--- src/rtl/fetch_controller.sv ---
// fetch_controller: single-outstanding-request instruction fetch unit.
// One request is in flight at a time. A fetched word is held on
// inst/inst_pc until decode consumes it (stall low), and redirects may
// arrive at any point; a redirect that lands while a request is in
// flight parks the unit in FLUSH so the stale response can drain
// without being presented to decode.
module fetch_controller #(
    parameter logic [63:0] RESET_PC = 64'h0000_0000_0040_0000
) (
    input  logic        clock,
    input  logic        reset,
    output logic        imem_req,
    output logic [63:0] imem_addr,
    input  logic        imem_ack,
    input  logic [31:0] imem_rdata,
    input  logic        redirect_valid,
    input  logic [63:0] redirect_pc,
    input  logic        stall,
    output logic        inst_valid,
    output logic [31:0] inst,
    output logic [63:0] inst_pc,
    output logic [63:0] pc,
    output logic [31:0] fetch_count
);

    typedef enum logic [1:0] {
        IDLE  = 2'd0,
        REQ   = 2'd1,
        HOLD  = 2'd2,
        FLUSH = 2'd3
    } state_t;

    state_t      state_reg, state_next;
    logic [63:0] pc_reg, pc_next;
    logic [63:0] addr_reg, addr_next;
    logic        req_reg, req_next;
    logic [31:0] inst_reg, inst_next;
    logic [63:0] inst_pc_reg, inst_pc_next;
    logic        valid_reg, valid_next;
    logic [31:0] count_reg, count_next;

    // Redirect targets are forced to word alignment; the dropped low
    // bits are deliberately ignored.
    logic [63:0] redirect_target;
    logic [1:0]  unused_redirect_low;

    assign redirect_target     = {redirect_pc[63:2], 2'b00};
    assign unused_redirect_low = redirect_pc[1:0];

    // Next-state and datapath decisions; redirect is always examined first
    // so it wins over ack, stall and consume.
    always_comb begin
        state_next   = state_reg;
        pc_next      = pc_reg;
        addr_next    = addr_reg;
        inst_next    = inst_reg;
        inst_pc_next = inst_pc_reg;
        valid_next   = valid_reg;
        count_next   = count_reg;

        case (state_reg)
            IDLE: begin
                // Exactly one cycle here after reset, then start fetching.
                state_next = REQ;
                if (redirect_valid) begin
                    pc_next    = redirect_target;
                    addr_next  = redirect_target;
                    valid_next = 1'b0;
                end else begin
                    addr_next = pc_reg;
                end
            end

            REQ: begin
                if (redirect_valid) begin
                    pc_next = redirect_target;
                    if (imem_ack) begin
                        // Response arrives with the redirect: drop it and
                        // go straight to the new target.
                        addr_next  = redirect_target;
                        state_next = REQ;
                    end else begin
                        // Request still in flight: keep its address on the
                        // bus and wait for it to drain.
                        state_next = FLUSH;
                    end
                end else if (imem_ack) begin
                    inst_next    = imem_rdata;
                    inst_pc_next = addr_reg;
                    valid_next   = 1'b1;
                    pc_next      = pc_reg + 64'd4;
                    state_next   = HOLD;
                end
            end

            HOLD: begin
                if (redirect_valid) begin
                    // Held instruction is squashed, not consumed.
                    pc_next    = redirect_target;
                    addr_next  = redirect_target;
                    valid_next = 1'b0;
                    state_next = REQ;
                end else if (!stall) begin
                    valid_next = 1'b0;
                    count_next = count_reg + 32'd1;
                    addr_next  = pc_reg;
                    state_next = REQ;
                end
            end

            FLUSH: begin
                if (redirect_valid) begin
                    pc_next = redirect_target;
                    if (imem_ack) begin
                        addr_next  = redirect_target;
                        state_next = REQ;
                    end
                end else if (imem_ack) begin
                    // Stale response discarded; refetch from the redirected pc.
                    addr_next  = pc_reg;
                    state_next = REQ;
                end
            end

            default: begin
                state_next = IDLE;
            end
        endcase

        // The request line is registered and simply tracks the states that
        // own an outstanding memory access.
        req_next = (state_next == REQ) || (state_next == FLUSH);
    end

    // State register with asynchronous reset.
    always_ff @(posedge clock or posedge reset) begin
        if (reset) begin
            state_reg <= IDLE;
        end else begin
            state_reg <= state_next;
        end
    end

    // Datapath registers; reset drops any in-flight request immediately.
    always_ff @(posedge clock or posedge reset) begin
        if (reset) begin
            pc_reg      <= RESET_PC;
            addr_reg    <= RESET_PC;
            req_reg     <= 1'b0;
            inst_reg    <= 32'd0;
            inst_pc_reg <= 64'd0;
            valid_reg   <= 1'b0;
            count_reg   <= 32'd0;
        end else begin
            pc_reg      <= pc_next;
            addr_reg    <= addr_next;
            req_reg     <= req_next;
            inst_reg    <= inst_next;
            inst_pc_reg <= inst_pc_next;
            valid_reg   <= valid_next;
            count_reg   <= count_next;
        end
    end

    assign imem_req    = req_reg;
    assign imem_addr   = addr_reg;
    assign inst_valid  = valid_reg;
    assign inst        = inst_reg;
    assign inst_pc     = inst_pc_reg;
    assign pc          = pc_reg;
    assign fetch_count = count_reg;

endmodule
--- config.mk ---
export PLATFORM = ihp-sg13g2
export DESIGN_NAME = fetch_controller
export DESIGN_NICKNAME = d
export VERILOG_FILES = /design/src/rtl/fetch_controller.sv
export SDC_FILE = /design/constraint.sdc
export NUM_CORES = 1
export LEC_CHECK = 0
export ABC_AREA = 0
export BUFFER_PORTS_ARGS = -buffer_cell sg13g2_buf_2
export CAP_MARGIN = 20
export CORE_MARGIN = 30
export CORE_UTILIZATION = 45
export DETAILED_ROUTE_END_ITERATION = 10
export HOLD_SLACK_MARGIN = 0.12
export PLACE_DENSITY = 0.7
export SLEW_MARGIN = 30
export SYNTH_ARGS = -nofsm -noshare
export SYNTH_HDL_FRONTEND = slang
export SYNTH_SLANG_ARGS = --single-unit
--- constraint.sdc ---
create_clock -name clock -period 6.73 [get_ports clock]
set_input_delay 0.673 -clock clock [delete_from_list [all_inputs] [get_ports clock]]
set_output_delay 0.673 -clock clock [all_outputs]
set_load 0.1 [all_outputs]
==> results of run 1 <==
==> per-stage QoR <==
step / total power [mW] / instances / setup WS [ns] / utilization (%) / area, sq um
2_1_floorplan: 4.52 / 1385 / 1.47 / - / 24700
3_3_place_gp: 4.99 / 1781 / 3.65 / 52.1 / 28100
3_5_place_dp: 5.01 / 1781 / 3.59 / 52.1 / 28100
4_1_cts: 6.48 / 1831 / 3.92 / 56.0 / 30200
5_1_grt: 6.64 / 1831 / 3.76 / 56.0 / 30200
6_report: 6.44 / 1831 / 3.97 / 56.0 / 30200
==> cell usage after synthesis, drive strengths merged (22+ instances only) <==
cell / count
mux2: 148
xor2: 28
nand2: 146
nor3: 29
a221oi: 55
dfrbpq: 259
o21ai: 111
and2: 61
nand4: 32
nor2: 84
nand2b: 22
nand3: 51
a21oi: 85
inv: 29
xnor2: 32
buf: 115
==> power breakdown <==
part	switching, mW	internal, mW
sequential	0.189	2.59
clock	0.481	0.979
combinational	1.72	0.484
==> cells by family (layout without fill, tap and decap cells) <==
family	count (synthesis)	in the layout	share of synthesized area (%)
AND/OR/NAND/NOR	490	490	17.7
flip-flops	259	259	51.4
XOR/XNOR	60	60	3.53
AO/OA/AOI/OAI	284	284	12.0
buffers and inverters	144	590	4.44
multiplexers	148	148	10.9
==> layer usage <==
metal   global-route usage [%]  wire length [microns]  vias up
Metal5                       0                     11        -
Metal4                   0.595                   2700        4
Metal3                    16.2                  30600      310
Metal2                    22.4                  32400     5457
Metal1                       -                      -     5996
==> tightest hold or removal path: stages (launching register included) <==
cell      delay [ns]
dfrbpq_1        0.18
nand2_1         0.04
o21ai_1         0.04
==> final cells by class <==
| class | instances | area (sq um) |
|---|---|---|
| inverter | 29 | 158 |
| timing repair buffer | 511 | 4350 |
| clock buffer | 50 | 2070 |
| fill | 2873 | 23700 |
| sequential | 259 | 12700 |
| multi-input combinational | 982 | 10900 |
==> worst max path at each step <==
stage / endpoint / depth (start not counted) / start / slack (ns)
2_1_floorplan: fetch_count[0]$_DFFE_PP0P_ / 1 / reset / 1.47
3_3_place_gp: inst[4]$_DFFE_PP0P_ / 8 / imem_ack / 3.65
3_5_place_dp: inst[28]$_DFFE_PP0P_ / 7 / redirect_valid / 3.59
4_1_cts: inst[2]$_DFFE_PP0P_ / 8 / redirect_valid / 3.92
5_1_grt: inst[28]$_DFFE_PP0P_ / 7 / redirect_valid / 3.76
6_report: inst[1]$_DFFE_PP0P_ / 8 / redirect_valid / 3.97
==> results list, run 1 <==
- Data arrives at the worst endpoint at 2.94 ns.
* Main flop type after synthesis: dfrbpq_1
- Most frequent cells in the layout: buf_2 (356), dfrbpq_1 (259), buf_1 (155), mux2_1 (148), nand2_1 (143)
* Routed Antenna Nets: 0
- Result of the run: finished, final reports clean
- Hold Startpoint: inst_pc[19]$_DFFE_PP0P_
- Std cell rows: 61
* Path type of the worst setup path: primary input to flop
- The number of different library cells used by synthesis comes to 34.
- Worst slew pin tran: 0.881 ns
* Setup Total Neg Slack: 0 ns
- Final weighted congestion in routability-driven placement: about 0.58
- Global routing used 9.64% of the available tracks.
- Final Hold Slack: 0.285 ns
* CP most frequent cell: buf_1
- Fraction of layout instances using a drive strength above 1: 23.0%
- Crit path required time: 6.91 ns
- Along the worst hold path, the cell count comes to 2.
- Root Buffer: buf_8
* Total Routed Length: 65800 microns
* Clock latency of the later-clocked register in the worst-skew pair: 0.31 ns
- Number of sinks handled by clock tree synthesis: 259
- Pin placement for this block handled 359 I/O pins.
- Clock tree from TritonCTS: built
- Tapcell Cnt: 0
* Detail Placement HPWL: 53600 microns
* Hold Path Class: flop to flop
- In this run the tightest slew margin relative to its limit is 64.9%.
* Cells along the critical path: buf_2, nand2b_1, nor3_1, buf_1, buf_1, buf_1, buf_1, mux2_1
- Clock slew at reported path FFs: 0.03 ns
- Clock tree synthesis inserted a total of 42 buffers.
- The worst setup path is captured at a flop.
- The smallest clock period supported by the final layout is computed as between 2 and 3 ns.
- Worst reg-to-reg setup slack: roughly 4.3 ns
- Total count of hold-check failures in the final report: 0
* Chip Width: roughly 300 microns
- Max-fanout violation count: 0
- Across the run, the number of max-cap violations was 0.
* Net count reported at finish: just under 2000
* Clock Skew: around 0.009 ns
- Synthesized cell area: 0.0247 sq mm
- Starting density of the core: 45.8%
- Area added between synthesis and finish: 22.2%
- Count of final max-slew check failures: 0
- Before antenna repair, the detailed router went through 5 iterations.
- Each instance of the synthesized netlist takes up on average 17.8 sq um.
* Cell type contributing the most total cell area after synthesis: dfrbpq_1
- Htree depth: 3
* Ratio of routed vias to standard cells: 6.43
- Setup violations remaining at the end of the flow were counted as 0.
- The endpoint identified for the worst register-to-register timing path is inst[1]$_DFFE_PP0P_.
- The die is between 200 and 300 microns tall.
- For this block, the initial DRC count from the detailed router was 722.
- The total area inside the core boundary comes to 0.0539 sq mm.
- Worst path top cell family by delay: buffers and inverters
- The number of antenna diodes in the final layout is 0.
- Lkg Pwr: 1690 nW
- Post-CTS repair timing setup buffer count: 0
- Critical path startpoint category: primary input
- Synthesis handed over a netlist of 1385 instances.
* Number of antenna violations at the first check in global routing: 0
- Average detailed-routed wire length per instance: 35.9 microns
- Post-route DRC: 0
- Share of the clock period used by the worst path: 41.0%
- When the netlist entered floorplanning its net count stood at 1486.
- The first global-routing pass estimated 94900 microns of wire.
- R2r worst-path depth: 7
- Number of cells upsized or downsized after cts: 0
- For this run the aggregate overflow at the end of global routing stands at 0.
* Number of global-route vias before repair: 12300
- The number of hold buffers added after CTS was 0.
* Pwr dens: 214 mW/mm^2
* Most frequent standard cell in the layout excluding fill and tap cells: buf_2
- Warning count from the yosys run: 1
- The floorplan step defined a die boundary enclosing 0.0865 sq mm.
* Share of synthesized area occupied by flip-flops and latches: between 50% and 60%
* Number of input and output port buffers inserted: 356
- Pin count of the biggest net entering global routing: 9
* Reg-to-reg critical path startpoint: imem_req$_DFF_PP0_
- The synthesized design devotes to its leading area cell type approximately half of total area.
- The number of buffers and inverters on the critical path is 5.
- Unrepaired setup endpoints after global routing: no
- Slowest cell on crit path: nor3_1
- Of all nets on the critical path, the largest fanout is 8.
- In this run the deepest clock path goes through 3 buffers.
- After synthesis, the cell types taking the most area are dfrbpq_1 (51%), mux2_1 (11%), nand2_1 (4.2%).
- Derived from the worst setup path, the maximum achievable clock frequency is 362 MHz.
- Post-synthesis register bit count: 259
* Via count: 11800
* Delay of the slowest critical-path stage: about 0.73 ns
- Endpoint, Worst Hold: inst_pc[19]$_DFFE_PP0P_
* Highest ir drop seen on vdd: 3.28 mV
(Power assumes the default switching activity.)
==> run 2, diff against run 1 <==
Clock period 6.73 ns to 2.66 ns, I/O delays scaled along.
==> run 2 against run 1 <==
Utilization increased by 1.1 points. Clock-buffer cell count unchanged. Largest power group unchanged. Non-clock buffer count increased by 47. Power increased to 2.5 times the previous value. Sequential cell count unchanged. Largest cell class unchanged. Worst hold slack got worse by 0.14 ns. Cell count increased by 2.6%.
==> results list, run 2 (synthesized netlist as in run 1, its figures left out) <==
- Finish-stage setup viols: 0 (unchanged)
* Net Sw Frac: 37.1% (about the same)
- MaxCap Viol Count: 0 (unchanged)
- Combinational cell fraction of total power: 34.5% (was 34.3%)
- The transition time of the tightest slew-check pin is 0.462 ns (was 0.881 ns).
- The post-place setup slack came to 0.523 ns (was 3.59 ns).
* Number of search-and-repair iterations in the first detailed-routing pass: 5 (unchanged)
* Routed Antenna Nets: 0 (unchanged)
- The number of sinks on the clock net is 259 (unchanged).
- The least setup slack across all paths after layout is 0.563 ns (was 3.97 ns).
- Setup Total Neg Slack: 0 ns (unchanged)
- Area of the core: 0.0539 sq mm (unchanged)
- Ratio of routed vias to standard cells: 6.51 (was 6.43)
- CTS max path bufs: 3 (unchanged)
- Number of antenna violations at the first check in global routing: 0 (unchanged)
* Most frequent standard cell in the layout excluding fill and tap cells: buf_2 (unchanged)
- Area added between synthesis and finish: 24.7% (was 22.2%)
- Total Routed Length: 67200 microns (was 65800 microns)
* Clock slew at reported path FFs: 0.03 ns (about the same)
- Post-CTS repair timing setup buffer count: 0 (unchanged)
- Fraction of layout instances using a drive strength above 1: 23.4% (was 23.0%)
* All-layer global routing usage: 9.80% (was 9.64%)
- Achievable Freq: 477 MHz
- The final instance area was 0.0308 sq mm (was 0.0302 sq mm).
- The required time of the worst setup path was 2.85 ns (was 6.91 ns).
* Max-fanout violation count: 0 (unchanged)
* Number of placed instances with taps included: 1803 (was 1781)
- The tap cell count came to 0 (unchanged).
- Total count of hold-check failures in the final report: 0 (unchanged)
- Placed Instance Area: 0.0283 sq mm (was 0.0281 sq mm)
- The insertion delay to the later sink of the worst-skew pair came to 0.31 ns (about the same).
* Crit. End Element: flop (unchanged)
- The power per unit of standard cell area is 531 mW/mm^2 (was 214 mW/mm^2).
* Clock Skew: 0.0140 ns (was 0.00885 ns)
- # IOs: 359 (unchanged)
* Post-route non-filler standard cell count: 1878 (was 1831)
- Count of final max-slew check failures: 0 (unchanged)
- Flip-flop and latch area: 0.0127 sq mm (unchanged)
* Detail Placement HPWL: 54800 microns (was 53600 microns)
- Pin count of the biggest net entering global routing: 9 (unchanged)
- Number of filler instances in the final layout: 2855 (was 2873)
- The final routed DRC violation total is 0 (unchanged).
* Internal: 10.3 mW (was 4.05 mW)
- The post-cts sizing count came to 0 (unchanged).
- The number of buffers added by the clock tree synthesis step was 42 (unchanged).
- Most Crowded Layer GR: Metal2 (unchanged)
- The Metal3 track demand over resource in global routing was 15.7% (was 16.2%).
- The average wire per standard cell came to 35.8 microns (was 35.9 microns).
- The power share of the sequential group came to 43.0% (was 43.1%).
- Grt total ovfl: 0 (unchanged)
- Unrepaired setup endpoints after global routing: no (unchanged).
- Metal4 global-route usage: 0.461% (was 0.595%)
* Path type of the worst setup path: flop to flop (was primary input to flop)
- The arrival time at the worst endpoint was 2.29 ns (was 2.94 ns).
* Result of the run: finished, final reports clean (unchanged)
- The starting utilization of the core area is 45.8% (unchanged).
* Final weighted congestion in routability-driven placement: 0.584 (was 0.582)
* Final Core Density: 57.1% (was 56.0%)
- Max transition margin: 81.6% (was 64.9%)
- The net switching power was 6.08 mW (was 2.39 mW).
- N_diodes: 0 (unchanged)
- The overall die width is 294 microns (unchanged).
* Number of DRC violations after detailed-routing iteration 0: 751 (was 722)
* Root Buffer: buf_8 (unchanged)
* Die area: 0.0865 sq mm (unchanged)
- Worst-path maximum fanout: 8 (unchanged)
* Critical path startpoint category: flop (was primary input)
* Global routing usage on Metal2: 23.8% (was 22.4%)
- Net count reported at finish: 1973 (was 1926)
- Number of global-route vias before repair: 12200 (was 12300)
- Lkg Pwr: 1660 nW (was 1690 nW)
* Highest ir drop seen on vdd: 14.7 mV (was 3.28 mV)
- Via count: 12200 (was 11800)
* Most frequent cells in the layout: buf_2 (369), dfrbpq_1 (259), buf_1 (161), mux2_1 (148), nand2_1 (143) (was buf_2 (356), dfrbpq_1 (259), buf_1 (155), mux2_1 (148), nand2_1 (143))
- Std cell rows: 61 (unchanged)
- Minimum clock period after layout: 2.10 ns
* Number of input and output port buffers inserted: 356 (unchanged)
* Multi-input gate area: 0.0109 sq mm (unchanged)
- Hold Path Class: primary input to flop (was flop to flop)
* Clock tree from TritonCTS: built (unchanged)
* Wire length of the first global-routing pass: 96200 microns (was 94900 microns)
- Share of power burned in the clock network: 22.6% (was 22.7%)
- Share of the clock period used by the worst path: 78.8%
* Die Height: 294 microns (unchanged)
- Htree depth: 3 (unchanged)
-- run 2: changes by cell type in the layout (fill, tap and decap cells not counted), sizes merged --
cell         change
dlygate4sd3     +25
buf             +22
-- run 2: path summary, 6_finish.rpt --
path / start / endpoint / slack, ns / depth (start not counted)
hold reg to reg: imem_addr[22]$_DFFE_PP1P_ / inst_pc[22]$_DFFE_PP0P_ / 0.27 / 1
hold / removal: redirect_pc[42] / pc[42]$_DFFE_PP0P_ / 0.15 / 3
setup / recovery: pc[23]$_DFFE_PP0P_ / pc[40]$_DFFE_PP0P_ / 0.56 / 7
min in group asynchronous: reset / inst[28]$_DFFE_PP0P_ / 0.20 / 2
setup reg to reg: pc[23]$_DFFE_PP0P_ / pc[40]$_DFFE_PP0P_ / 0.56 / 7
max in group asynchronous: reset / inst[26]$_DFFE_PP0P_ / 1.60 / 6
-- run 2: repair_timing --
| action | 4_1_cts | 5_1_grt |
|---|---|---|
| setup endpoints to repair | 0 | 0 |
| hold buffers | 15 | 10 |
| hold endpoints to repair | 15 | 10 |
-- run 2: per-stage QoR --
step | hold WS (ns) | total power, mW
floorplan | 0.249 | 11.4
global placement | 0.263 | 12.6
detailed placement | 0.269 | 12.7
CTS | 0.121 | 16.4
global route | 0.120 | 16.9
finish | 0.147 | 16.4
-- run 2: final cells by class --
cell class | count | share of cell area, %
sequential | 259 | 41.2
inverter | 29 | 0.530
multi-input combinational | 982 | 35.4
clock buffer | 50 | 6.73
timing repair buffer | 558 | 16.1
-- run 2: power groups by stage --
stage | Sequential (mW) | Clock [mW] | Combinational, mW
final | 7.03 | 3.69 | 5.63
after CTS | 7.04 | 3.72 | 5.67
after detailed placement | 7.07 | 0 | 5.65
after floorplan | 10.3 | 0 | 1.09
after global placement | 7.03 | 0 | 5.60
after global routing | 7.13 | 3.86 | 5.87
-- run 2: critical path: stages (launching register included) --
cell	delay, ns
dfrbpq_1	0.24
nand3_1	0.28
nor4_2	0.32
nand4_1	0.39
buf_1	0.24
nor2_1	0.22
a21oi_1	0.12
or3_1	0.16
-- run 2: per-layer routing --
layer	up-vias	wire length [microns]
Metal1	6104	-
Metal2	5774	34100
Metal3	344	30400
Metal4	4	2670
Metal5	-	23
==> run 3, diff against run 2 <==
Settings changed: ABC_AREA 0 to 1, PLACE_DENSITY 0.7 to 0.69.
Clock period 2.66 ns to 2.2 ns, I/O delays scaled along.
==> run 3 against run 2 <==
The flow now finishes with violations (negative setup slack). Cell count up 28%. Power up 34%. Synthesized cell count up 27%. Global-route usage grew 1.3 points. Area after synthesis increased by 4.7%. Die area is 3.8% higher. Sequential power up 25%. Non-clock buffer count up 151. Sequential share of layout area fell by 3.2 points. Sequential cell count unchanged.
==> results list, run 3 <==
* Result of the run: complete, but fails checks (was finished, final reports clean)
* Failing checks: negative setup slack
* Share of synthesized area occupied by flip-flops and latches: 49.1% (was 51.4%)
- Wire length on Metal4: 4320 microns (was 2670 microns)
- Clock tree from TritonCTS: built (unchanged)
- Worst slew pin tran: 0.443 ns (was 0.462 ns)
- Setup slack at placement: -0.184 ns (was 0.523 ns)
* Clock latency of the later-clocked register in the worst-skew pair: 0.31 ns (about the same)
- The overall overflow remaining after global route came to 0 (unchanged).
- Ranking of synthesized cells by area: dfrbpq_1 (49%), o21ai_1 (7.1%), nand2_1 (7.0%) (was dfrbpq_1 (51%), mux2_1 (11%), nand2_1 (4.2%)).
- The critical path startpoint category is a flop (unchanged).
- Root Buffer: buf_8 (unchanged)
- The max-fanout violation count came to 0 (unchanged).
* Std cell rows: 63 (was 61)
* Number of global-route vias before repair: 14900 (was 12200)
* Die area: 0.0898 sq mm (was 0.0865 sq mm)
- Mapped Cells: 1759 (was 1385)
- Total nets after synthesis: 1860 (was 1486)
* Final design instance area without fill: 0.0334 sq mm (was 0.0308 sq mm)
- Warning count from the yosys run: 1 (unchanged)
- The library cell occupying the most area in the post-synthesis netlist is dfrbpq_1 (unchanged).
- Fraction of layout instances using a drive strength above 1: 21.4% (was 23.4%)
- Final Core Density: 58.7% (was 57.1%)
- The combinational family with the most area after synthesis was simple AND/OR/NAND/NOR gates (unchanged).
* Top routing layer in use: Metal5 (unchanged)
* CTS max path bufs: 3 (unchanged)
- Multi-input gate area: 0.0112 sq mm (was 0.0109 sq mm)
* Delay of the slowest critical-path stage: 0.20 ns (was 0.39 ns)
- Worst Slack Setup Final: -0.249 ns (was 0.563 ns)
- Crit. End Element: flop (unchanged)
* Most frequent standard cell in the layout excluding fill and tap cells: buf_2 (unchanged)
- Start point of the critical path: pc[3]$_DFFE_PP0P_ (was pc[23]$_DFFE_PP0P_)
* Average detailed-routed wire length per instance: 32.8 microns (was 35.8 microns)
* Post-synth top area share: 49.1% (was 51.4%)
* Chip Width: 300 microns (was 294 microns)
- Hold Path Class: primary input to flop (unchanged)
* Routed Antenna Nets: 0 (unchanged)
- The placeable core region came to 0.0569 sq mm (was 0.0539 sq mm).
- CP most frequent cell: nor3_2
- The most instantiated flip-flop cell in the synthesis netlist is dfrbpq_1 (unchanged).
* Pwr dens: 655 mW/mm^2 (was 531 mW/mm^2)
- The number of buffers added by the clock tree synthesis step came to 42 (unchanged).
- Number of filler instances in the final layout: 3078 (was 2855)
- Ratio of routed vias to standard cells: 6.39 (was 6.51)
- Simple-gate share of the synthesized area: 19.5% (was 17.7%)
* Die Height: 300 microns (was 294 microns)
- Metal2 routed wirelength after detailed routing: 40200 microns (was 34100 microns)
* Hold Startpoint: redirect_pc[10] (was redirect_pc[42])
- Finish-stage setup viols: 24 (was 0)
- Pin count of the biggest net entering global routing: 9 (unchanged)
* Reg-to-reg critical path startpoint: pc[3]$_DFFE_PP0P_ (was pc[23]$_DFFE_PP0P_)
- Number of sinks handled by clock tree synthesis: 259 (unchanged)
- The category of the most critical setup path was flop to flop (unchanged).
* Wire length of the first global-routing pass: 115000 microns (was 96200 microns)
- Minimum clock period after layout: 2.45 ns (was 2.10 ns)
- The first-iteration detailed-routing DRC count came to 1211 (was 751).
* Share of the synthesized area in compound gates (AO/OA/AOI/OAI): 18.8% (was 12.0%)
- Highest ir drop seen on vdd: 11.9 mV (was 14.7 mV)
- Distinct cells, synth: 32 (was 34)
- Setup Total Neg Slack: -3.44 ns (was 0 ns)
* Unrepaired setup endpoints after global routing: yes (was no)
* Top post-synthesis cells by count: dfrbpq_1 (259), nand2_1 (248), inv_1 (206) (was dfrbpq_1 (259), mux2_1 (148), nand2_1 (143))
- Mean post-synth cell area: 14.7 sq um (was 17.8 sq um)
* Worst path top cell family by delay: simple AND/OR/NAND/NOR gates (unchanged)
- The count of pins on the block boundary came to 359 (unchanged).
* Share of the clock period used by the worst path: 111% (was 78.8%)
- The number of input and output port buffers inserted is 356 (unchanged).
- The half-perimeter wire length after placement came to 61900 microns (was 54800 microns).
- All-layer global routing usage: 11.1% (was 9.80%)
* Htree depth: 3 (unchanged)
- Slowest cell on crit path: nor3_2 (was nand4_1)
- Clock Skew: 0.00959 ns (was 0.0140 ns)
- Starting density of the core: 45.4% (was 45.8%)
- Number of antenna violations at the first check in global routing: 0 (unchanged)
* Net count reported at finish: 2501 (was 1973)
* Tapcell Cnt: 0 (unchanged)
- The worst slew slack as a fraction of its limit was 82.3% (was 81.6%).
* Total count of hold-check failures in the final report: 0 (unchanged)
- Post-route DRC: 0 (unchanged)
- MaxCap Viol Count: 0 (unchanged)
* Most common cell in the netlist: dfrbpq_1 (unchanged)
- The required time of the worst setup path is 2.39 ns (was 2.85 ns).
- Most frequent cells in the layout: buf_2 (378), buf_1 (292), dfrbpq_1 (252), nand2_1 (243), o21ai_1 (203) (was buf_2 (369), dfrbpq_1 (259), buf_1 (161), mux2_1 (148), nand2_1 (143)).
* Portion of netlist area occupied by mux cells: 2.67% (was 10.9%)
- The leakage component of the power was 1690 nW (was 1660 nW).
- Count of final max-slew check failures: 0 (unchanged)
* Post-synthesis register bit count: 259 (unchanged)
- The top achievable clock speed was 408 MHz (was 477 MHz).
* Number of search-and-repair iterations in the first detailed-routing pass: 5 (unchanged)
* Clock slew at reported path FFs: 0.03 ns (about the same)
* Total Routed Length: 79000 microns (was 67200 microns)
* N_diodes: 0 (unchanged)
- The final weighted congestion in routability-driven placement is 0.581 (was 0.584).
- Number of buffers and inverters on the critical path: 2 (was 1)
- Xor/xnor share of the synthesized area: 1.74% (was 3.53%)
- Worst-path maximum fanout: 3 (was 8)
* Cells along the critical path: nand2_2, nor3_2, nand4_1, nor3_2, buf_1, nand4_1, buf_2, nor3_2, nand3_1, nor3_2, nand4_1, nor2_2, nand3_1, nor3_2, nand3b_1, o21ai_1, nand2_1, nand2_1 (was nand3_1, nor4_2, nand4_1, buf_1, nor2_1, a21oi_1, or3_1)
- The placed standard-cell area came to 0.0301 sq mm (was 0.0283 sq mm).
- Area added between synthesis and finish: 29.2% (was 24.7%)
- Via count: 15400 (was 12200)
- The arrival time at the worst endpoint is 2.64 ns (was 2.29 ns).
- The routed length on Metal3 came to 34400 microns (was 30400 microns).
* Synthesized cell area: 0.0258 sq mm (was 0.0247 sq mm)
- The area of all sequential standard cells came to 0.0127 sq mm (about the same).
-- run 3: changes by cell type after synthesis, moves of 24 or more --
cell | before | now
a21oi_1 | 85 | 119
a22oi_1 | 19 | 85
and2_1 | 61 | 1
inv_1 | 29 | 206
mux2_1 | 148 | 37
nand2_1 | 143 | 248
nor2_1 | 82 | 193
o21ai_1 | 111 | 203
xor2_1 | 28 | 4
-- run 3: layout make-up --
class	count	share of cell area, %
Inverter	216	3.66
Sequential cell	259	38.0
Clock buffer	50	6.21
Timing Repair Buffer	709	18.6
Multi-Input combinational cell	1172	33.6
-- run 3: routing by layer --
metal | global-route usage [%] | vias up
Metal1 | - | 7449
Metal2 | 27.8 | 7301
Metal3 | 17.2 | 618
Metal4 | 0.616 | 10
Metal5 | 0 | -
-- run 3: power breakdown --
| group | switching (mW) | total (mW) | internal (mW) |
|---|---|---|---|
| Clock | 1.52 | 4.52 | 3.00 |
| Sequential | 0.615 | 8.80 | 8.18 |
| Combinational | 6.91 | 8.57 | 1.66 |
| Total | 9.05 | 21.9 | 12.8 |
-- run 3: tightest hold or removal path, cell delays in order --
cell and delay, ns:
buf_2 0.07, a21oi_1 0.08, o21ai_1 0.06
-- run 3: cells by family after synthesis --
logic type / after synthesis
xor gates and xnor gates: 31
AOI/OAI and AO/OA: 480
buffers and inverters: 328
and+or+nand+nor: 623
muxes: 38
DFF: 259
-- run 3: path summary, 6_finish.rpt --
check	end	slack, ns	cells after the start
worst max-delay path	pc[60]$_DFFE_PP0P_	-0.25	18
worst min-delay path	imem_addr[10]$_DFFE_PP0P_	0.16	3
worst max register to register	pc[60]$_DFFE_PP0P_	-0.25	18
worst min register to register	inst_pc[31]$_DFFE_PP0P_	0.29	2
max in group asynchronous	imem_addr[56]$_DFFE_PP0P_	1.29	5
min in group asynchronous	inst[21]$_DFFE_PP0P_	0.19	2
-- run 3: timing repair --
| item | in CTS | in global routing |
|---|---|---|
| hold buffers | 34 | 0 |
| setup buffers | 102 | 21 |
| endpoints found under the setup margin | 20 | 133 |
| pin swaps | 14 | 35 |
| hold endpoints to repair | 34 | 0 |
| resized for setup | 15 | 35 |
-- run 3: metrics by stage --
stage,hold WS (ns),cells,power (mW)
after floorplan,0.271,1759,15.1
after global placement,0.278,2253,17.2
after detailed placement,0.281,2253,17.3
after CTS,0.126,2439,21.9
after global routing,0.123,2406,22.6
final,0.158,2406,21.9
